===== src/rtl/muldiv_pkg.sv =====
// rtl/muldiv_pkg.sv - shared ALU signal codes and sequencer state type
package muldiv_pkg;

    localparam logic [3:0] ALU_MULT = 4'b1101;
    localparam logic [3:0] ALU_DIV  = 4'b1010;
    localparam logic [3:0] ALU_MFHI = 4'b1011;
    localparam logic [3:0] ALU_MFLO = 4'b1100;

    typedef enum logic [1:0] {
        IDLE,
        RUN,
        DONE
    } state_e;

    function automatic logic is_muldiv(input logic [3:0] sig);
        return (sig == ALU_MULT) || (sig == ALU_DIV);
    endfunction

    function automatic logic is_hilo_user(input logic [3:0] sig);
        return is_muldiv(sig) || (sig == ALU_MFHI) || (sig == ALU_MFLO);
    endfunction

endpackage


===== src/rtl/muldiv_step.sv =====
// rtl/muldiv_step.sv - one combinational shift-add or shift-subtract-restore iteration
module muldiv_step #(
    parameter int WIDTH = 32
) (
    input  logic             is_div,
    input  logic [WIDTH-1:0] acc,
    input  logic [WIDTH-1:0] mq,
    input  logic [WIDTH-1:0] operand,
    output logic [WIDTH-1:0] acc_next,
    output logic [WIDTH-1:0] mq_next
);

    logic [WIDTH:0]   sum;
    logic [WIDTH:0]   shifted;
    logic [WIDTH-1:0] rem_sub;
    logic             fits;

    always_comb begin
        sum     = {1'b0, acc} + (mq[0] ? {1'b0, operand} : '0);
        shifted = {acc, mq[WIDTH-1]};
        fits    = (shifted >= {1'b0, operand});
        // when the subtraction fits, the difference is below the divisor and needs no top bit
        rem_sub = shifted[WIDTH-1:0] - operand;
        if (is_div) begin
            acc_next = fits ? rem_sub : shifted[WIDTH-1:0];
            mq_next  = {mq[WIDTH-2:0], fits};
        end else begin
            acc_next = sum[WIDTH:1];
            mq_next  = {sum[0], mq[WIDTH-1:1]};
        end
    end

endmodule


===== src/rtl/muldiv_sequencer.sv =====
// rtl/muldiv_sequencer.sv - iterative signed mult/div sequencer owning HI/LO with hazard stall
module muldiv_sequencer
    import muldiv_pkg::*;
#(
    parameter  int WIDTH = 32,
    localparam int CNT_W = $clog2(WIDTH) + 1
) (
    input  logic             clk,
    input  logic             rst,
    input  logic             ex_valid,
    input  logic [3:0]       ex_alu_signal,
    input  logic             kill,
    input  logic [WIDTH-1:0] op_a,
    input  logic [WIDTH-1:0] op_b,
    output logic             stall,
    output logic             busy,
    output logic [WIDTH-1:0] mf_result,
    output logic [WIDTH-1:0] hi,
    output logic [WIDTH-1:0] lo
);

    state_e             state_q, state_d;
    logic [CNT_W-1:0]   cnt_q, cnt_d;
    logic [WIDTH-1:0]   acc_q, acc_d;
    logic [WIDTH-1:0]   mq_q, mq_d;
    logic [WIDTH-1:0]   opnd_q, opnd_d;
    logic               is_div_q, is_div_d;
    logic               neg_res_q, neg_res_d;
    logic               neg_rem_q, neg_rem_d;
    logic [WIDTH-1:0]   hi_q, hi_d;
    logic [WIDTH-1:0]   lo_q, lo_d;

    logic [WIDTH-1:0]   a_mag, b_mag;
    logic [WIDTH-1:0]   step_acc, step_mq;
    logic [2*WIDTH-1:0] prod, prod_fix;
    logic               start;

    muldiv_step #(.WIDTH(WIDTH)) u_step (
        .is_div   (is_div_q),
        .acc      (acc_q),
        .mq       (mq_q),
        .operand  (opnd_q),
        .acc_next (step_acc),
        .mq_next  (step_mq)
    );

    always_comb begin
        a_mag    = op_a[WIDTH-1] ? -op_a : op_a;
        b_mag    = op_b[WIDTH-1] ? -op_b : op_b;
        start    = ex_valid & is_muldiv(ex_alu_signal) & ~kill;
        prod     = {acc_q, mq_q};
        prod_fix = neg_res_q ? -prod : prod;

        state_d   = state_q;
        cnt_d     = cnt_q;
        acc_d     = acc_q;
        mq_d      = mq_q;
        opnd_d    = opnd_q;
        is_div_d  = is_div_q;
        neg_res_d = neg_res_q;
        neg_rem_d = neg_rem_q;
        hi_d      = hi_q;
        lo_d      = lo_q;

        case (state_q)
            IDLE: begin
                if (start) begin
                    is_div_d = (ex_alu_signal == ALU_DIV);
                    cnt_d    = '0;
                    if (is_div_d && (op_b == '0)) begin
                        // divide by zero skips iteration; flags cleared so DONE writes raw values
                        acc_d     = op_a;
                        mq_d      = '1;
                        opnd_d    = '0;
                        neg_res_d = 1'b0;
                        neg_rem_d = 1'b0;
                        state_d   = DONE;
                    end else begin
                        acc_d     = '0;
                        mq_d      = is_div_d ? a_mag : b_mag;
                        opnd_d    = is_div_d ? b_mag : a_mag;
                        neg_res_d = op_a[WIDTH-1] ^ op_b[WIDTH-1];
                        neg_rem_d = op_a[WIDTH-1];
                        state_d   = RUN;
                    end
                end
            end
            RUN: begin
                if (kill) begin
                    state_d = IDLE;
                end else begin
                    acc_d = step_acc;
                    mq_d  = step_mq;
                    cnt_d = cnt_q + CNT_W'(1);
                    if (cnt_q == CNT_W'(WIDTH - 1)) begin
                        state_d = DONE;
                    end
                end
            end
            DONE: begin
                state_d = IDLE;
                if (!kill) begin
                    if (is_div_q) begin
                        hi_d = neg_rem_q ? -acc_q : acc_q;
                        lo_d = neg_res_q ? -mq_q : mq_q;
                    end else begin
                        hi_d = prod_fix[2*WIDTH-1:WIDTH];
                        lo_d = prod_fix[WIDTH-1:0];
                    end
                end
            end
            default: begin
                state_d = IDLE;
            end
        endcase
    end

    always_ff @(posedge clk or posedge rst) begin
        if (rst) begin
            state_q   <= IDLE;
            cnt_q     <= '0;
            acc_q     <= '0;
            mq_q      <= '0;
            opnd_q    <= '0;
            is_div_q  <= 1'b0;
            neg_res_q <= 1'b0;
            neg_rem_q <= 1'b0;
            hi_q      <= '0;
            lo_q      <= '0;
        end else begin
            state_q   <= state_d;
            cnt_q     <= cnt_d;
            acc_q     <= acc_d;
            mq_q      <= mq_d;
            opnd_q    <= opnd_d;
            is_div_q  <= is_div_d;
            neg_res_q <= neg_res_d;
            neg_rem_q <= neg_rem_d;
            hi_q      <= hi_d;
            lo_q      <= lo_d;
        end
    end

    always_comb begin
        busy      = (state_q != IDLE);
        stall     = busy & ex_valid & is_hilo_user(ex_alu_signal);
        mf_result = '0;
        if (!busy) begin
            if (ex_alu_signal == ALU_MFHI) begin
                mf_result = hi_q;
            end else if (ex_alu_signal == ALU_MFLO) begin
                mf_result = lo_q;
            end
        end
    end

    assign hi = hi_q;
    assign lo = lo_q;

endmodule

===== config.mk =====
export PLATFORM = asap7
export DESIGN_NAME = muldiv_sequencer
export DESIGN_NICKNAME = d
export VERILOG_FILES = /design/src/rtl/muldiv_pkg.sv /design/src/rtl/muldiv_step.sv /design/src/rtl/muldiv_sequencer.sv
export SDC_FILE = /design/constraint.sdc
export NUM_CORES = 1
export LEC_CHECK = 0
export BUFFER_PORTS_ARGS = -buffer_cell BUFx4_ASAP7_75t_R
export CAP_MARGIN = 20
export CORE_UTILIZATION = 65
export CORNER = BC
export CTS_BUF_LIST = BUFx8_ASAP7_75t_R
export CTS_CLUSTER_DIAMETER = 20
export DETAILED_ROUTE_END_ITERATION = 7
export HOLD_SLACK_MARGIN = 3.0
export PLACE_DENSITY = 0.87
export SLEW_MARGIN = 40
export SYNTH_ARGS = -nofsm -noshare
export SYNTH_HDL_FRONTEND = slang
export SYNTH_SLANG_ARGS = --single-unit
export TNS_END_PERCENT = 5

===== constraint.sdc =====
# times in ps, capacitances in fF
create_clock -name clk -period 630 [get_ports clk]
set_input_delay 126 -clock clk [delete_from_list [all_inputs] [get_ports clk]]
set_output_delay 126 -clock clk [all_outputs]
set_load 2 [all_outputs]

# Word-level counts from Yosys, hierarchy flattened
# Cells that the tools add are included.
[op_classes] n_addsub=8 n_mul=0 div_mod_pow=0 n_lt_le_gt_ge=1 eq_ne=10 n_shift=0 muxes=35 bitwise=6 n_reduce_logical=12
[ops] operator="$mux 32" count=22
[ops] operator="$neg 32->32" count=4
[ops] operator="$pmux 32 s2" count=2
[ops] operator="$mux 64" count=1
[ops] operator="$neg 64->64" count=1
[ops] operator="$add 32x33->33" count=1
[ops] operator="$ge 33x32->1" count=1
[ops] operator="$logic_not 32->1" count=1
[ops] operator="$sub 32x32->32" count=1
[ops] operator="$eq 4x4->1 const B" count=4
[ops] operator="$mux 6" count=2
[ops] operator="$pmux 6 s2" count=1
[ops] operator="$mux 2" count=4
[ops] operator="$add 6x1->6 const B" count=1
[ops] operator="$eq 6x5->1 const B" count=1
[ops] operator="$reduce_and 2->1" count=3
[ops] operator="$and 1x1->1" count=4
[ops] operator="$ne 2x2->1 const B" count=2
[ops] operator="$pmux 2 s2" count=1
[ops] operator="$reduce_bool 2->1" count=2
[ops] operator="$logic_or 1x1->1" count=3
[ops] operator="$ne 3x3->1 const B" count=1
[ops] operator="$reduce_and 3->1" count=1
[ops] operator="$eq 2x1->1 const B" count=1
[ops] operator="6 further kinds" count=7
[totals] reg_bits=171 latch_bits=0 ram_bits=0 rom_bits=0 inputBits=72 out_inout_bits=98 wordCells=82 mem_count=0

# Logic depth before layout (Yosys ltp)
# Gate-level depths: netlist of run 1.
[logic_depth] depth_word=6 depth_mapped=17 ltp_nobuf=12

# Cells and area by module
# A second synthesis of run 1 with hierarchy kept.
[unflattened] hier_cells=2411 area_unflattened_um2=296.338
[by_module_without_submodules] module="muldiv_sequencer" instances=1 cells_each=1410 area_each_um2=189.773 seq_area_each_um2=64.823
[by_module_without_submodules] module="muldiv_step" instances=1 cells_each=1001 area_each_um2=106.565 seq_area_each_um2=0.000

# Least setup slack after synthesis of run 1
# Ideal clock, no wire load.
[synth_timing] path_type="register to register" startpoint="register mq_q[0]" endpoint="register acc_q[25]" setup_time_ps=5.7 arrival_ps=441.7 t_required_ps=624.3 path_slack_ps=182.5 path_stages_with_launch=18 n_path_buf=5 synth_period_minus_slack_ps=447.5 cell_sequence="DFFASRHQNx1 > BUFx2 > BUFx2 > BUFx2 > BUFx2 > BUFx2 > OR2x2 > FAx1 > INVx1 > AO21x1 > OA33x2 > AO21x1 > AOI21x1 > AO211x2 > AO21x1 > XOR2x2 > OA221x2 > AO221x1"
[synth_between] elab_chain_cells=5
[synth_lines] item="start: declaration" line="muldiv_sequencer.sv:25" source="logic [WIDTH-1:0] mq_q, mq_d;"
[synth_lines] item="start signal: assignment" line="muldiv_sequencer.sv:134" source="mq_q <= mq_d;"
[synth_lines] item="$mux 32" line="muldiv_step.sv:19" source="sum = {1'b0, acc} + (mq[0] ? {1'b0, operand} : '0);"
[synth_lines] item="$add 32x33->33" line="muldiv_step.sv:19"
[synth_lines] item="$mux 32" line="muldiv_step.sv:24" source="if (is_div) begin"
[synth_lines] item="$mux 32" line="muldiv_sequencer.sv:89" source="if (kill) begin"
[synth_lines] item="$pmux 32 s2" line="muldiv_sequencer.sv:65" source="case (state_q)"
[synth_lines] item="end signal: assignment" line="muldiv_sequencer.sv:122" source="acc_q <= '0;"
[synth_lines] item="end signal: assignment" line="muldiv_sequencer.sv:133" source="acc_q <= acc_d;"
[synth_lines] item="end: declaration" line="muldiv_sequencer.sv:24" source="logic [WIDTH-1:0] acc_q, acc_d;"
# No other way between the ends. The select of a mux whose other input is x is not followed.
# A chain may end at the register's enable or synchronous reset.

# Worst setup path after layout of run 1
[layout_timing] startpoint="input port op_b[3]" endpoint="register acc_q[16]"
[layout_between] elab_chain_cells=5
[layout_lines] item="start: declaration" line="muldiv_sequencer.sv:14" source="input logic [WIDTH-1:0] op_b,"
[layout_lines] item="$logic_not 32->1" line="muldiv_sequencer.sv:70" source="if (is_div_d && (op_b == '0)) begin"
[layout_lines] item="$logic_and 1x1->1" line="muldiv_sequencer.sv:70"
[layout_lines] item="$mux 32" line="muldiv_sequencer.sv:70"
[layout_lines] item="$mux 32" line="muldiv_sequencer.sv:67" source="if (start) begin"
[layout_lines] item="$pmux 32 s2" line="muldiv_sequencer.sv:65"
# No other way between the ends. The select of a mux whose other input is x is not followed.

==> out/qor.yml, run 1 <==
status:
  outcome: "complete, no violations"
sta:
  setup_viol: 0
  finalCritPeriodShare_pct: 79.6
  fmax_mhz: 1990
  finalHoldViolCount: 0
  setup_tns_ps: 0
  maxSlewHeadroom_pct: 36.5
  min_period_ps: 502
  grt_setup_unrepaired: "false"
  maxSlewViolCount: 0
  worst_pin_slew_ps: 203
  clock_skew_ps: 5.78
critical_path:
  path_class: "in -> reg"
  cp_max_fo: 18
  cpPeakStageDelay_ps: 59
  required_ps: 666
  startpoint_type: "input port"
  cp_common_cell: "OR5x1"
  path_cells: "BUFx4, OR5x1, OR5x1, OR4x1, OR5x1, OR3x1, OR5x1, NOR3x1, BUFx3, AO32x1, AO31x2"
  critPathArrivalTime_ps: 538
  cpMaxStageDelayCell: "OR5x1"
  worstSetupEndpointType: "register"
power_and_ir_drop:
  p_sw_mw: 1.63
  intPower_mw: 1.98
  combPwrFrac_pct: 69.3
  clock_power_share_pct: 8.9
  power_mw: 3.61
  leakage_nw: 195
  ir_drop_mv: 4.52
  power_per_cell_area_nw_per_um2: 11800
  sw_frac_of_total_pct: 45.2
  power_frac_seq_pct: 21.8
synth:
  syn_area_sq_um: 282
  synthCells: 2282
  yosys.cell_types.count: 43
  yosys_warnings: 1
  syn_avg_cell_area_sq_um: 0.124
  synth_ff_type: "DFFASRHQNx1"
  synth-seq-area-share_pct: 23.0
  ys_ff_latch: 171
  async_flop_share_pct: 100
placed_design:
  dpl_cell_area_sq_um: 299
  io_buffer_count: 169
  dp_hpwl_um: 6160
  routabilityCongestion: 0.650
job:
  maxCapViolCount: 0
final_layout:
  seqCellArea_sq_um: 64.8
  insertedDiodeCount: 0
  fillers: 2221
  multi_input_area_sq_um: 196
  final_net_count: 2549
  drive_gt1_share_pct: 40.8
  most-common-layout-cells: "AO21x1, AND2x2, XNOR2x2"
  area_delta_synth_final_pct: 8.40
  final_common_cell: "AO21x1"
  stdcell_area_sq_um: 306
clock_network:
  postCtsSetupBuffers: 0
  clk_latency_ps: 54
  htree_num_levels: 4
  numCtsBuffers: 17
  clockBufferDepth: 2
  ctsResizeCount: 0
  clockRootBuffer: "BUFx8"
  cts_hold_buffers: 0
  cts_tree: "built"
  clock-sinks: 171
  clkTransAtPathRegs_ps: 15
grt:
  grt_start_max_net_pins: 80
  gr-total-overflow: 0
  grt_pass1_vias: 20300
  grt_usage_pct: 17.7
  grt_pass1_wl_um: 11700
routing:
  initialDrtViolationCount: 761
  wl_per_cell_um: 3.00
  vias: 23800
  postRouteAntennaNets: 0
  drtPass1Iterations: 4
  wl_um: 7930
  post_drt_via_cell_ratio: 9.00
  drc: 0
floorplanning:
  ioPinCount: 170
  fp.dieH_um: 22.8
  initial_core_util_pct: 66.1
  die-area_sq_um: 521
  core-area_sq_um: 427
  placementRows: 76
  die_w_um: 22.8
worst_hold_path:
  hold_path.class: "reg -> reg"
==> flip-flops by register name, summed over array words and instances, names as in the netlist <==
| register | count |
|---|---|
| state_q | 2 |
| mq_q | 32 |
| neg_rem_q | 1 |
| cnt_q | 6 |
| acc_q | 32 |
| is_div_q | 1 |
| lo | 32 |
| hi | 32 |
| opnd_q | 32 |
| neg_res_q | 1 |
==> worst paths after layout <==
kind | start | endpoint | slack (ps) | cells after the start
worst max-delay path | op_b[3] | acc_q[16]$_DFFE_PP0P_ | 128 | 11
worst min-delay path | opnd_q[0]$_DFFE_PP0P_ | opnd_q[0]$_DFFE_PP0P_ | 49 | 1
worst max register to register | acc_q[9]$_DFFE_PP0P_ | acc_q[28]$_DFFE_PP0P_ | 182 | 10
worst min register to register | opnd_q[0]$_DFFE_PP0P_ | opnd_q[0]$_DFFE_PP0P_ | 49 | 1
max in group asynchronous | rst | cnt_q[3]$_DFFE_PP0P_ | 446 | 4
min in group asynchronous | rst | opnd_q[23]$_DFFE_PP0P_ | 89 | 2
==> worst max-delay path, delay by kind of cell <==
kind / cells / cell delay, ps
AOI/OAI and AO/OA: 2 / 44
and+or+nand+nor: 7 / 306
buffers and inverters: 2 / 55
==> area by class of cell <==
class	instances	area share [%]
inverters	174	2.50
clock buffers	18	1.03
multi-input cells	1751	64.1
repair buffers	189	6.58
flip-flops and latches	171	21.2
tie cells	171	2.45
well taps	152	1.45
clock inverters	13	0.696
==> metrics by stage <==
stage	hold slack [ps]	setup slack (ps)	util [%]	cells
finish	48.8	128	71.6	2639
global route	48.7	128	71.6	2639
CTS	47.0	137	71.4	2635
floorplan	42.3	182	-	2452
detailed placement	46.9	83.9	70.2	2604
global placement	44.7	88.7	70.0	2602
==> cell families after synthesis <==
kind of cell    count (synthesis)  synth area share, %
compound gates                737                 30.1
flops                         171                 23.0
fa+ha+maj                      28                 1.35
simple gates                  733                 23.6
xor+xnor                      253                 14.4
other cells                     1               0.0155
buf+inv                       359                 7.56
==> power groups by stage <==
stage	clock network [mW]	logic, mW	registers (mW)
after CTS	0.318	2.46	0.775
after global placement	0	2.42	0.778
after global routing	0.330	2.56	0.791
final	0.320	2.50	0.788
after detailed placement	0	2.45	0.783
after floorplan	0	2.43	0.545
==> synthesized netlist by cell type, drive strengths merged (8+ instances only) <==
master	n	area, sq um
AND2	260	22.8
AND3	86	7.52
AND4	46	4.69
AND5	14	1.63
AO21	272	23.8
AO22	17	2.23
AO221	43	6.27
AO222	11	1.92
AO31	15	3.50
AO32	36	4.20
AOI21	48	5.60
AOI211	14	2.45
AOI22	10	1.46
BUF	185	13.7
DFFASRHQN	171	64.8
INV	174	7.61
MAJ	26	3.41
NAND2	102	8.92
NAND3	8	1.28
NOR2	71	6.21
OA21	96	9.80
OA211	65	7.58
OA31	9	1.97
OAI21	48	5.60
OAI22	40	5.83
OR2	46	4.02
OR3	73	6.39
OR4	18	1.84
XNOR2	206	33.0
XOR2	47	7.54
==> metal layers <==
metal | wire length, um | global-route usage (%) | up-vias
M1 | - | - | 8212
M2 | 2340 | 39.9 | 12600
M3 | 3890 | 35.9 | 2644
M4 | 1390 | 5.79 | 288
M5 | 301 | 4.72 | 8
M6 | 11 | 0 | 0
M7 | 0 | 0 | -
Note: power is estimated with default switching activity, not from simulation.
==> inputs of run 2 (changes only) <==
--- a/config.mk
+++ b/config.mk
@@ -7,13 +7,13 @@
 export LEC_CHECK = 0
 export BUFFER_PORTS_ARGS = -buffer_cell BUFx4_ASAP7_75t_R
 export CAP_MARGIN = 20
-export CORE_UTILIZATION = 65
+export CORE_UTILIZATION = 57
 export CORNER = BC
 export CTS_BUF_LIST = BUFx8_ASAP7_75t_R
 export CTS_CLUSTER_DIAMETER = 20
 export DETAILED_ROUTE_END_ITERATION = 7
 export HOLD_SLACK_MARGIN = 3.0
-export PLACE_DENSITY = 0.87
+export PLACE_DENSITY = 0.81
 export SLEW_MARGIN = 40
 export SYNTH_ARGS = -nofsm -noshare
 export SYNTH_HDL_FRONTEND = slang
==> constraint.sdc (replaced) <==
# times in ps, capacitances in fF
create_clock -name clk -period 440 [get_ports clk]
set_input_delay 88 -clock clk [delete_from_list [all_inputs] [get_ports clk]]
set_output_delay 88 -clock clk [all_outputs]
set_load 2 [all_outputs]
==> out/qor.yml, run 2 (synthesis gave the netlist of run 1 again) <==
grt:
  grt_start_max_net_pins: 130  # +63%
  gr-total-overflow: 0  # unchanged
  grt_pass1_vias: 20500  # +0.91%
  grt_pass1_wl_um: 11800  # +1.2%
  grt_usage_pct: 16.2  # -1.4 points
power_and_ir_drop:
  p_sw_mw: 2.42  # +48%
  power_mw: 5.31  # +47%
  power_frac_seq_pct: 19.0  # -2.8 points
  intPower_mw: 2.90  # +46%
  ir_drop_mv: 5.67  # +25%
  leakage_nw: 201  # +3.2%
  sw_frac_of_total_pct: 45.5  # +0.29 points
  power_per_cell_area_nw_per_um2: 17000  # +44%
  clock_power_share_pct: 10.0  # +1.1 points
  combPwrFrac_pct: 71.0  # +1.7 points
final_layout:
  most-common-layout-cells: "AO21x1, AND2x2, XNOR2x2"
  final_common_cell: "AO21x1"
  fillers: 2497  # +12%
  drive_gt1_share_pct: 42.0  # +1.3 points
  insertedDiodeCount: 0  # unchanged
  final_net_count: 2602  # +2.1%
  area_delta_synth_final_pct: 11.0
routing:
  post_drt_via_cell_ratio: 8.80  # -2.2%
  drtPass1Iterations: 4  # unchanged
  initialDrtViolationCount: 692  # -9.1%
  wl_m2_um: 2450  # +4.7%
  drc: 0  # unchanged
  top_layer: "M6"
  vias: 23800  # +0.28%
  dr_wl_m4_um: 1290  # -7.2%
  dr_wl_m3_um: 4060  # +4.4%
  postRouteAntennaNets: 0  # unchanged
  wl_per_cell_um: 3.01  # +0.21%
  wl_um: 8140  # +2.7%
sta:
  maxSlewViolCount: 0  # unchanged
  clock_skew_ps: 5.03  # -0.749 ps
  fmax_mhz: 2500
  grt_setup_unrepaired: "false"
  finalHoldViolCount: 0  # unchanged
  worst_pin_slew_ps: 202  # -0.682 ps
  maxSlewHeadroom_pct: 36.7  # +0.21 points
  finalCritPeriodShare_pct: 90.8
  setup_viol: 0  # unchanged
  final.setup.worst_slack_ps: 40.4  # -88.0 ps
  min_period_ps: 400
  setup_tns_ps: 0  # unchanged
clock_network:
  clockBufferDepth: 2  # unchanged
  clockRootBuffer: "BUFx8"
  postCtsSetupBuffers: 0  # unchanged
  htree_num_levels: 4  # unchanged
  cts_tree: "built"
  clkTransAtPathRegs_ps: 20  # +6 ps
  clock-sinks: 171  # unchanged
  numCtsBuffers: 17  # unchanged
  ctsResizeCount: 0  # unchanged
  clk_latency_ps: 55  # about the same
  cts_hold_buffers: 0  # unchanged
critical_path:
  path_cells: "AND5x1, AND5x1, AND5x1, AND5x1, OR2x2, AND4x1, AND2x2, AO21x1, XNOR2x2, AO21x1"
  r2r_start: "mq_q[3]$_DFFE_PP0P_"
  cpPeakStageDelay_ps: 62  # +4 ps
  timing.rr.end: "hi[18]$_DFFE_PP0P_"
  startpoint_type: "register"
  cp_max_fo: 10  # -8
  path_class: "reg -> reg"
  worstSetupEndpointType: "register"
  critPathArrivalTime_ps: 440  # -98 ps
  reg2reg_depth: 10  # unchanged
  cp_common_cell: "AND5x1"
  cpMaxStageDelayCell: "DFFASRHQNx1"
  rrSetupSlack_ps: 40  # -142 ps
  required_ps: 480  # -186 ps
placed_design:
  routabilityCongestion: 0.657  # +1.0%
  io_buffer_count: 169  # unchanged
  dp_hpwl_um: 6300  # +2.2%
  post-place-ws_ps: -2.49  # -86.4 ps
status:
  outcome: "complete, no violations"
floorplanning:
  core-area_sq_um: 491  # +15%
  die_w_um: 24.2  # +6.2%
  initial_core_util_pct: 57.4  # -8.7 points
  die-area_sq_um: 588  # +13%
  ioPinCount: 170  # unchanged
  placementRows: 82  # +7.9%
  fp.dieH_um: 24.2  # +6.2%
job:
  maxCapViolCount: 0  # unchanged
worst_hold_path:
  hold_path.class: "in -> async"
## run 2: changes by cell type in the layout (fill, tap and decap cells not counted), sizes merged
cell / before / now
INV: 183 / 175
CKINVDC: 4 / 14
BUF: 207 / 259
## run 2: worst max-delay path by stage
stage                                   start                     to  slack (ps)
final                     mq_q[3]$_DFFE_PP0P_     hi[18]$_DFFE_PP0P_          40
after global routing      mq_q[3]$_DFFE_PP0P_     hi[18]$_DFFE_PP0P_          33
after CTS                 mq_q[3]$_DFFE_PP0P_     hi[18]$_DFFE_PP0P_          47
after detailed placement              op_b[4]  acc_q[31]$_DFFE_PP0P_          -2
after global placement                op_b[4]  acc_q[31]$_DFFE_PP0P_           1
after floorplan           mq_q[0]$_DFFE_PP0P_  acc_q[25]$_DFFE_PP0P_           6
## run 2: layout make-up
| type | instances | area [sq um] | area share [%] |
|---|---|---|---|
| clock inverters | 15 | 4.88 | 1.56 |
| well taps | 164 | 4.78 | 1.53 |
| multi-input cells | 1751 | 196 | 62.6 |
| flip-flops and latches | 171 | 64.8 | 20.7 |
| inverters | 174 | 7.65 | 2.45 |
| repair buffers | 242 | 24.6 | 7.85 |
| tie cells | 171 | 7.48 | 2.39 |
| clock buffers | 17 | 2.97 | 0.950 |
## run 2: through the flow
step / utilization, % / std cells / hold WS, ps / area (sq um)
3_5_place_dp: 62.0 / 2671 / 46.2 / 304
2_1_floorplan: - / 2452 / 42.3 / 289
4_1_cts: 63.6 / 2703 / 34.2 / 312
5_1_grt: 63.7 / 2705 / 34.5 / 313
3_3_place_gp: 62.0 / 2671 / 44.9 / 304
6_report: 63.7 / 2705 / 35.6 / 313
## run 2: metal layers
layer	vias to the layer above	global-route usage [%]
M1	8319	-
M7	-	0
M3	2367	33.5
M6	0	0
M5	8	5.00
M2	12800	35.4
M4	275	5.39
## run 2: power groups by stage
stage               Combinational (mW)  Sequential [mW]  Clock, mW
floorplan                         3.48            0.780          0
global placement                  3.67             1.01          0
detailed placement                3.70             1.01          0
CTS                               3.71            0.998      0.530
global route                      3.86             1.02      0.551
finish                            3.77             1.01      0.532
## run 2: critical path: cells and delay by family (launching register included)
kind             cells  cell delay (ps)
flip-flops           1               62
AO/OA/AOI/OAI        2               29
XOR/XNOR             1               22
AND/OR/NAND/NOR      7              266
==> inputs of run 3 (changes only) <==
--- a/config.mk
+++ b/config.mk
@@ -5,6 +5,7 @@
 export SDC_FILE = /design/constraint.sdc
 export NUM_CORES = 1
 export LEC_CHECK = 0
+export ABC_AREA = 1
 export BUFFER_PORTS_ARGS = -buffer_cell BUFx4_ASAP7_75t_R
 export CAP_MARGIN = 20
 export CORE_UTILIZATION = 57
==> out/qor.yml, run 3 <==
clock_network:
  cts_hold_buffers: 0  # unchanged
  ctsResizeCount: 0  # unchanged
  htree_num_levels: 4  # unchanged
  cts_tree: "built"
  clk_latency_ps: 53  # -2 ps
  clockRootBuffer: "BUFx8"
  postCtsSetupBuffers: 0  # unchanged
  clock-sinks: 171  # unchanged
  numCtsBuffers: 17  # unchanged
  clockBufferDepth: 2  # unchanged
  clkTransAtPathRegs_ps: 14  # -7 ps
final_layout:
  fin_util_pct: 62.2  # -1.5 points
  multi_input_area_sq_um: 230  # +17%
  most-common-layout-cells: "INVx1, NOR2x1, NAND2x1"
  layout.cells.non_filler: 3356  # +24%
  insertedDiodeCount: 0  # unchanged
  fillers: 2959  # +19%
  drive_gt1_share_pct: 23.7  # -18 points
  seqCellArea_sq_um: 64.8  # unchanged
  final_net_count: 3242  # +25%
  final_common_cell: "INVx1"
  area_delta_synth_final_pct: 7.94
routing:
  drc: 0  # unchanged
  wl_per_cell_um: 2.81  # -6.6%
  initialDrtViolationCount: 618  # -11%
  drtPass1Iterations: 6  # +2
  postRouteAntennaNets: 0  # unchanged
  post_drt_via_cell_ratio: 8.13  # -7.7%
  vias: 27300  # +15%
  wl_um: 9440  # +16%
critical_path:
  startpoint: "acc_q[0]$_DFFE_PP0P_"
  path_cells: "INVx2, NOR2x1, NOR2x1, OAI21x1, OAI21x1, NAND2x1, AOI21x1, OAI21x1, NAND2x2, INVx4, NOR2x1, NOR2x1, OAI21x1, NAND2x1"
  cp_max_fo: 22  # +12
  timing.rr.end: "acc_q[30]$_DFFE_PP0P_"
  crit_family: "simple AND/OR/NAND/NOR gates"
  r2r_start: "acc_q[0]$_DFFE_PP0P_"
  cpPeakStageDelay_ps: 67  # +5 ps
  rrSetupSlack_ps: 77  # +37 ps
  startpoint_type: "register"
  worstSetupEndpointType: "register"
  critPathArrivalTime_ps: 401  # -39 ps
  required_ps: 478  # -2 ps
  path_class: "reg -> reg"
  reg2reg_depth: 14  # +4
  cp_num_buf_inv: 2  # +2
  cpMaxStageDelayCell: "DFFASRHQNx1"
sta:
  finalCritPeriodShare_pct: 82.4  # -8.4 points
  maxSlewViolCount: 0  # unchanged
  maxSlewHeadroom_pct: 36.7  # about the same
  setup_viol: 0  # unchanged
  fmax_mhz: 2760  # +10%
  worst_pin_slew_ps: 203  # +0.0406 ps
  min_period_ps: 363  # -36.9 ps
  setup_tns_ps: 0  # unchanged
  grt_setup_unrepaired: "false"
  finalHoldViolCount: 0  # unchanged
  clock_skew_ps: 3.92  # -1.12 ps
status:
  outcome: "complete, no violations"
floorplanning:
  initial_core_util_pct: 57.6  # +0.23 points
  core-area_sq_um: 567  # +15%
  die_w_um: 25.9  # +7.0%
  placementRows: 88  # +7.3%
  ioPinCount: 170  # unchanged
  die-area_sq_um: 673  # +15%
  fp.dieH_um: 25.9  # +7.0%
synth:
  async_flop_share_pct: 100  # unchanged
  ys_ff_latch: 171  # unchanged
  yosysTopAreaCellShare_pct: 19.8  # -3.2 points
  synth_ff_type: "DFFASRHQNx1"
  syn_area_sq_um: 327  # +16%
  yosys.cell_types.count: 48  # +12%
  ys_top_cells_by_count: "INVx1, NOR2x1, NAND2x1"
  synth_area_leaders: "DFFASRHQNx1, NOR2x1, NAND2x1"
  yosys.area.top_type: "DFFASRHQNx1"
  syn_avg_cell_area_sq_um: 0.112  # -9.4%
  yosysMostFrequentCell: "INVx1"
  yosys_warnings: 1  # unchanged
  synth-seq-area-share_pct: 19.8  # -3.2 points
  synthCells: 2919  # +28%
placed_design:
  routabilityCongestion: 0.667  # +1.4%
  dp_hpwl_um: 7820  # +24%
  io_buffer_count: 169  # unchanged
  dp_cells: 3323  # +24%
power_and_ir_drop:
  leakage_nw: 226  # +13%
  power_mw: 5.14  # -3.2%
  ir_drop_mv: 6.29  # +11%
  power_per_cell_area_nw_per_um2: 14600  # -14%
grt:
  grt_pass1_vias: 23700  # +16%
  grt_start_max_net_pins: 80  # -38%
  grt_usage_pct: 16.7  # +0.43 points
  grt_pass1_wl_um: 13800  # +17%
  gr-total-overflow: 0  # unchanged
worst_hold_path:
  hold_path.class: "reg -> reg"
  holdPathStages: 1
  hold_path_end: "cnt_q[0]$_DFFE_PP0P_"
  min_from: "cnt_q[0]$_DFFE_PP0P_"
job:
  maxCapViolCount: 0  # unchanged
[run 3: kinds of logic (layout without fill, tap and decap cells)]
group / count (synthesis) / count (layout) / share of synthesized area, %
adder cells (fa/ha/maj): 3 / 3 / 0.165
buffers and inverters: 588 / 679 / 9.81
flip-flops: 171 / 171 / 19.8
AO/OA/AOI/OAI: 877 / 877 / 29.3
other: 1 / 171 / 0.0134
XOR/XNOR: 196 / 196 / 9.64
AND/OR/NAND/NOR: 1083 / 1083 / 31.3
[run 3: worst reg2reg max path: cells and delay by family (launching register included)]
family                 cells  stage delay [ps]
and+or+nand+nor            7              131
AOI/OAI and AO/OA          5               88
DFF                        1               67
buffers and inverters      2               63
[run 3: power breakdown]
| part | internal, mW | switching, mW | total, mW |
|---|---|---|---|
| clock | 0.199 | 0.230 | 0.429 |
| sequential | 0.655 | 0.316 | 0.971 |
| combinational | 1.53 | 2.22 | 3.75 |
| total | 2.38 | 2.76 | 5.14 |
[run 3: area by class of cell]
| class | instances | share of cell area [%] |
|---|---|---|
| clock buffers | 18 | 0.893 |
| inverters | 442 | 5.61 |
| clock inverters | 13 | 0.269 |
| tie cells | 171 | 2.12 |
| well taps | 176 | 1.46 |
| flip-flops and latches | 171 | 18.4 |
| repair buffers | 206 | 6.07 |
| multi-input cells | 2159 | 65.2 |
[run 3: how the worst max path moves through the flow]
| stage | to | slack [ps] | cells past startpoint |
|---|---|---|---|
| after floorplan | acc_q[0]$_DFFE_PP0P_ | 30 | 1 |
| after global placement | cnt_q[3]$_DFFE_PP0P_ | 60 | 12 |
| after detailed placement | cnt_q[3]$_DFFE_PP0P_ | 57 | 12 |
| after CTS | acc_q[19]$_DFFE_PP0P_ | 88 | 13 |
| after global routing | acc_q[19]$_DFFE_PP0P_ | 72 | 13 |
| final | acc_q[30]$_DFFE_PP0P_ | 77 | 14 |
[run 3: routing by layer]
| layer | wire length [um] | up-vias | part of all wire (%) | GRT usage, % |
|---|---|---|---|---|
| M1 | - | 9726 | - | - |
| M2 | 2960 | 14600 | 31 | 38.0 |
| M3 | 4440 | 2626 | 47 | 32.5 |
| M4 | 1570 | 300 | 17 | 5.71 |
| M5 | 440 | 19 | 4.7 | 5.25 |
| M6 | 24 | 0 | 0.25 | 0.102 |
| M7 | 0 | - | 0 | 0 |
[run 3: metrics by stage]
step / area, sq um / setup slack (ps) / hold WS [ps]
final: 353 / 77.2 / 43.5
after global routing: 353 / 72.2 / 44.5
after CTS: 352 / 87.6 / 43.6
after detailed placement: 348 / 57.2 / 43.4
after global placement: 348 / 60.2 / 42.1
after floorplan: 334 / 30.2 / 40.5
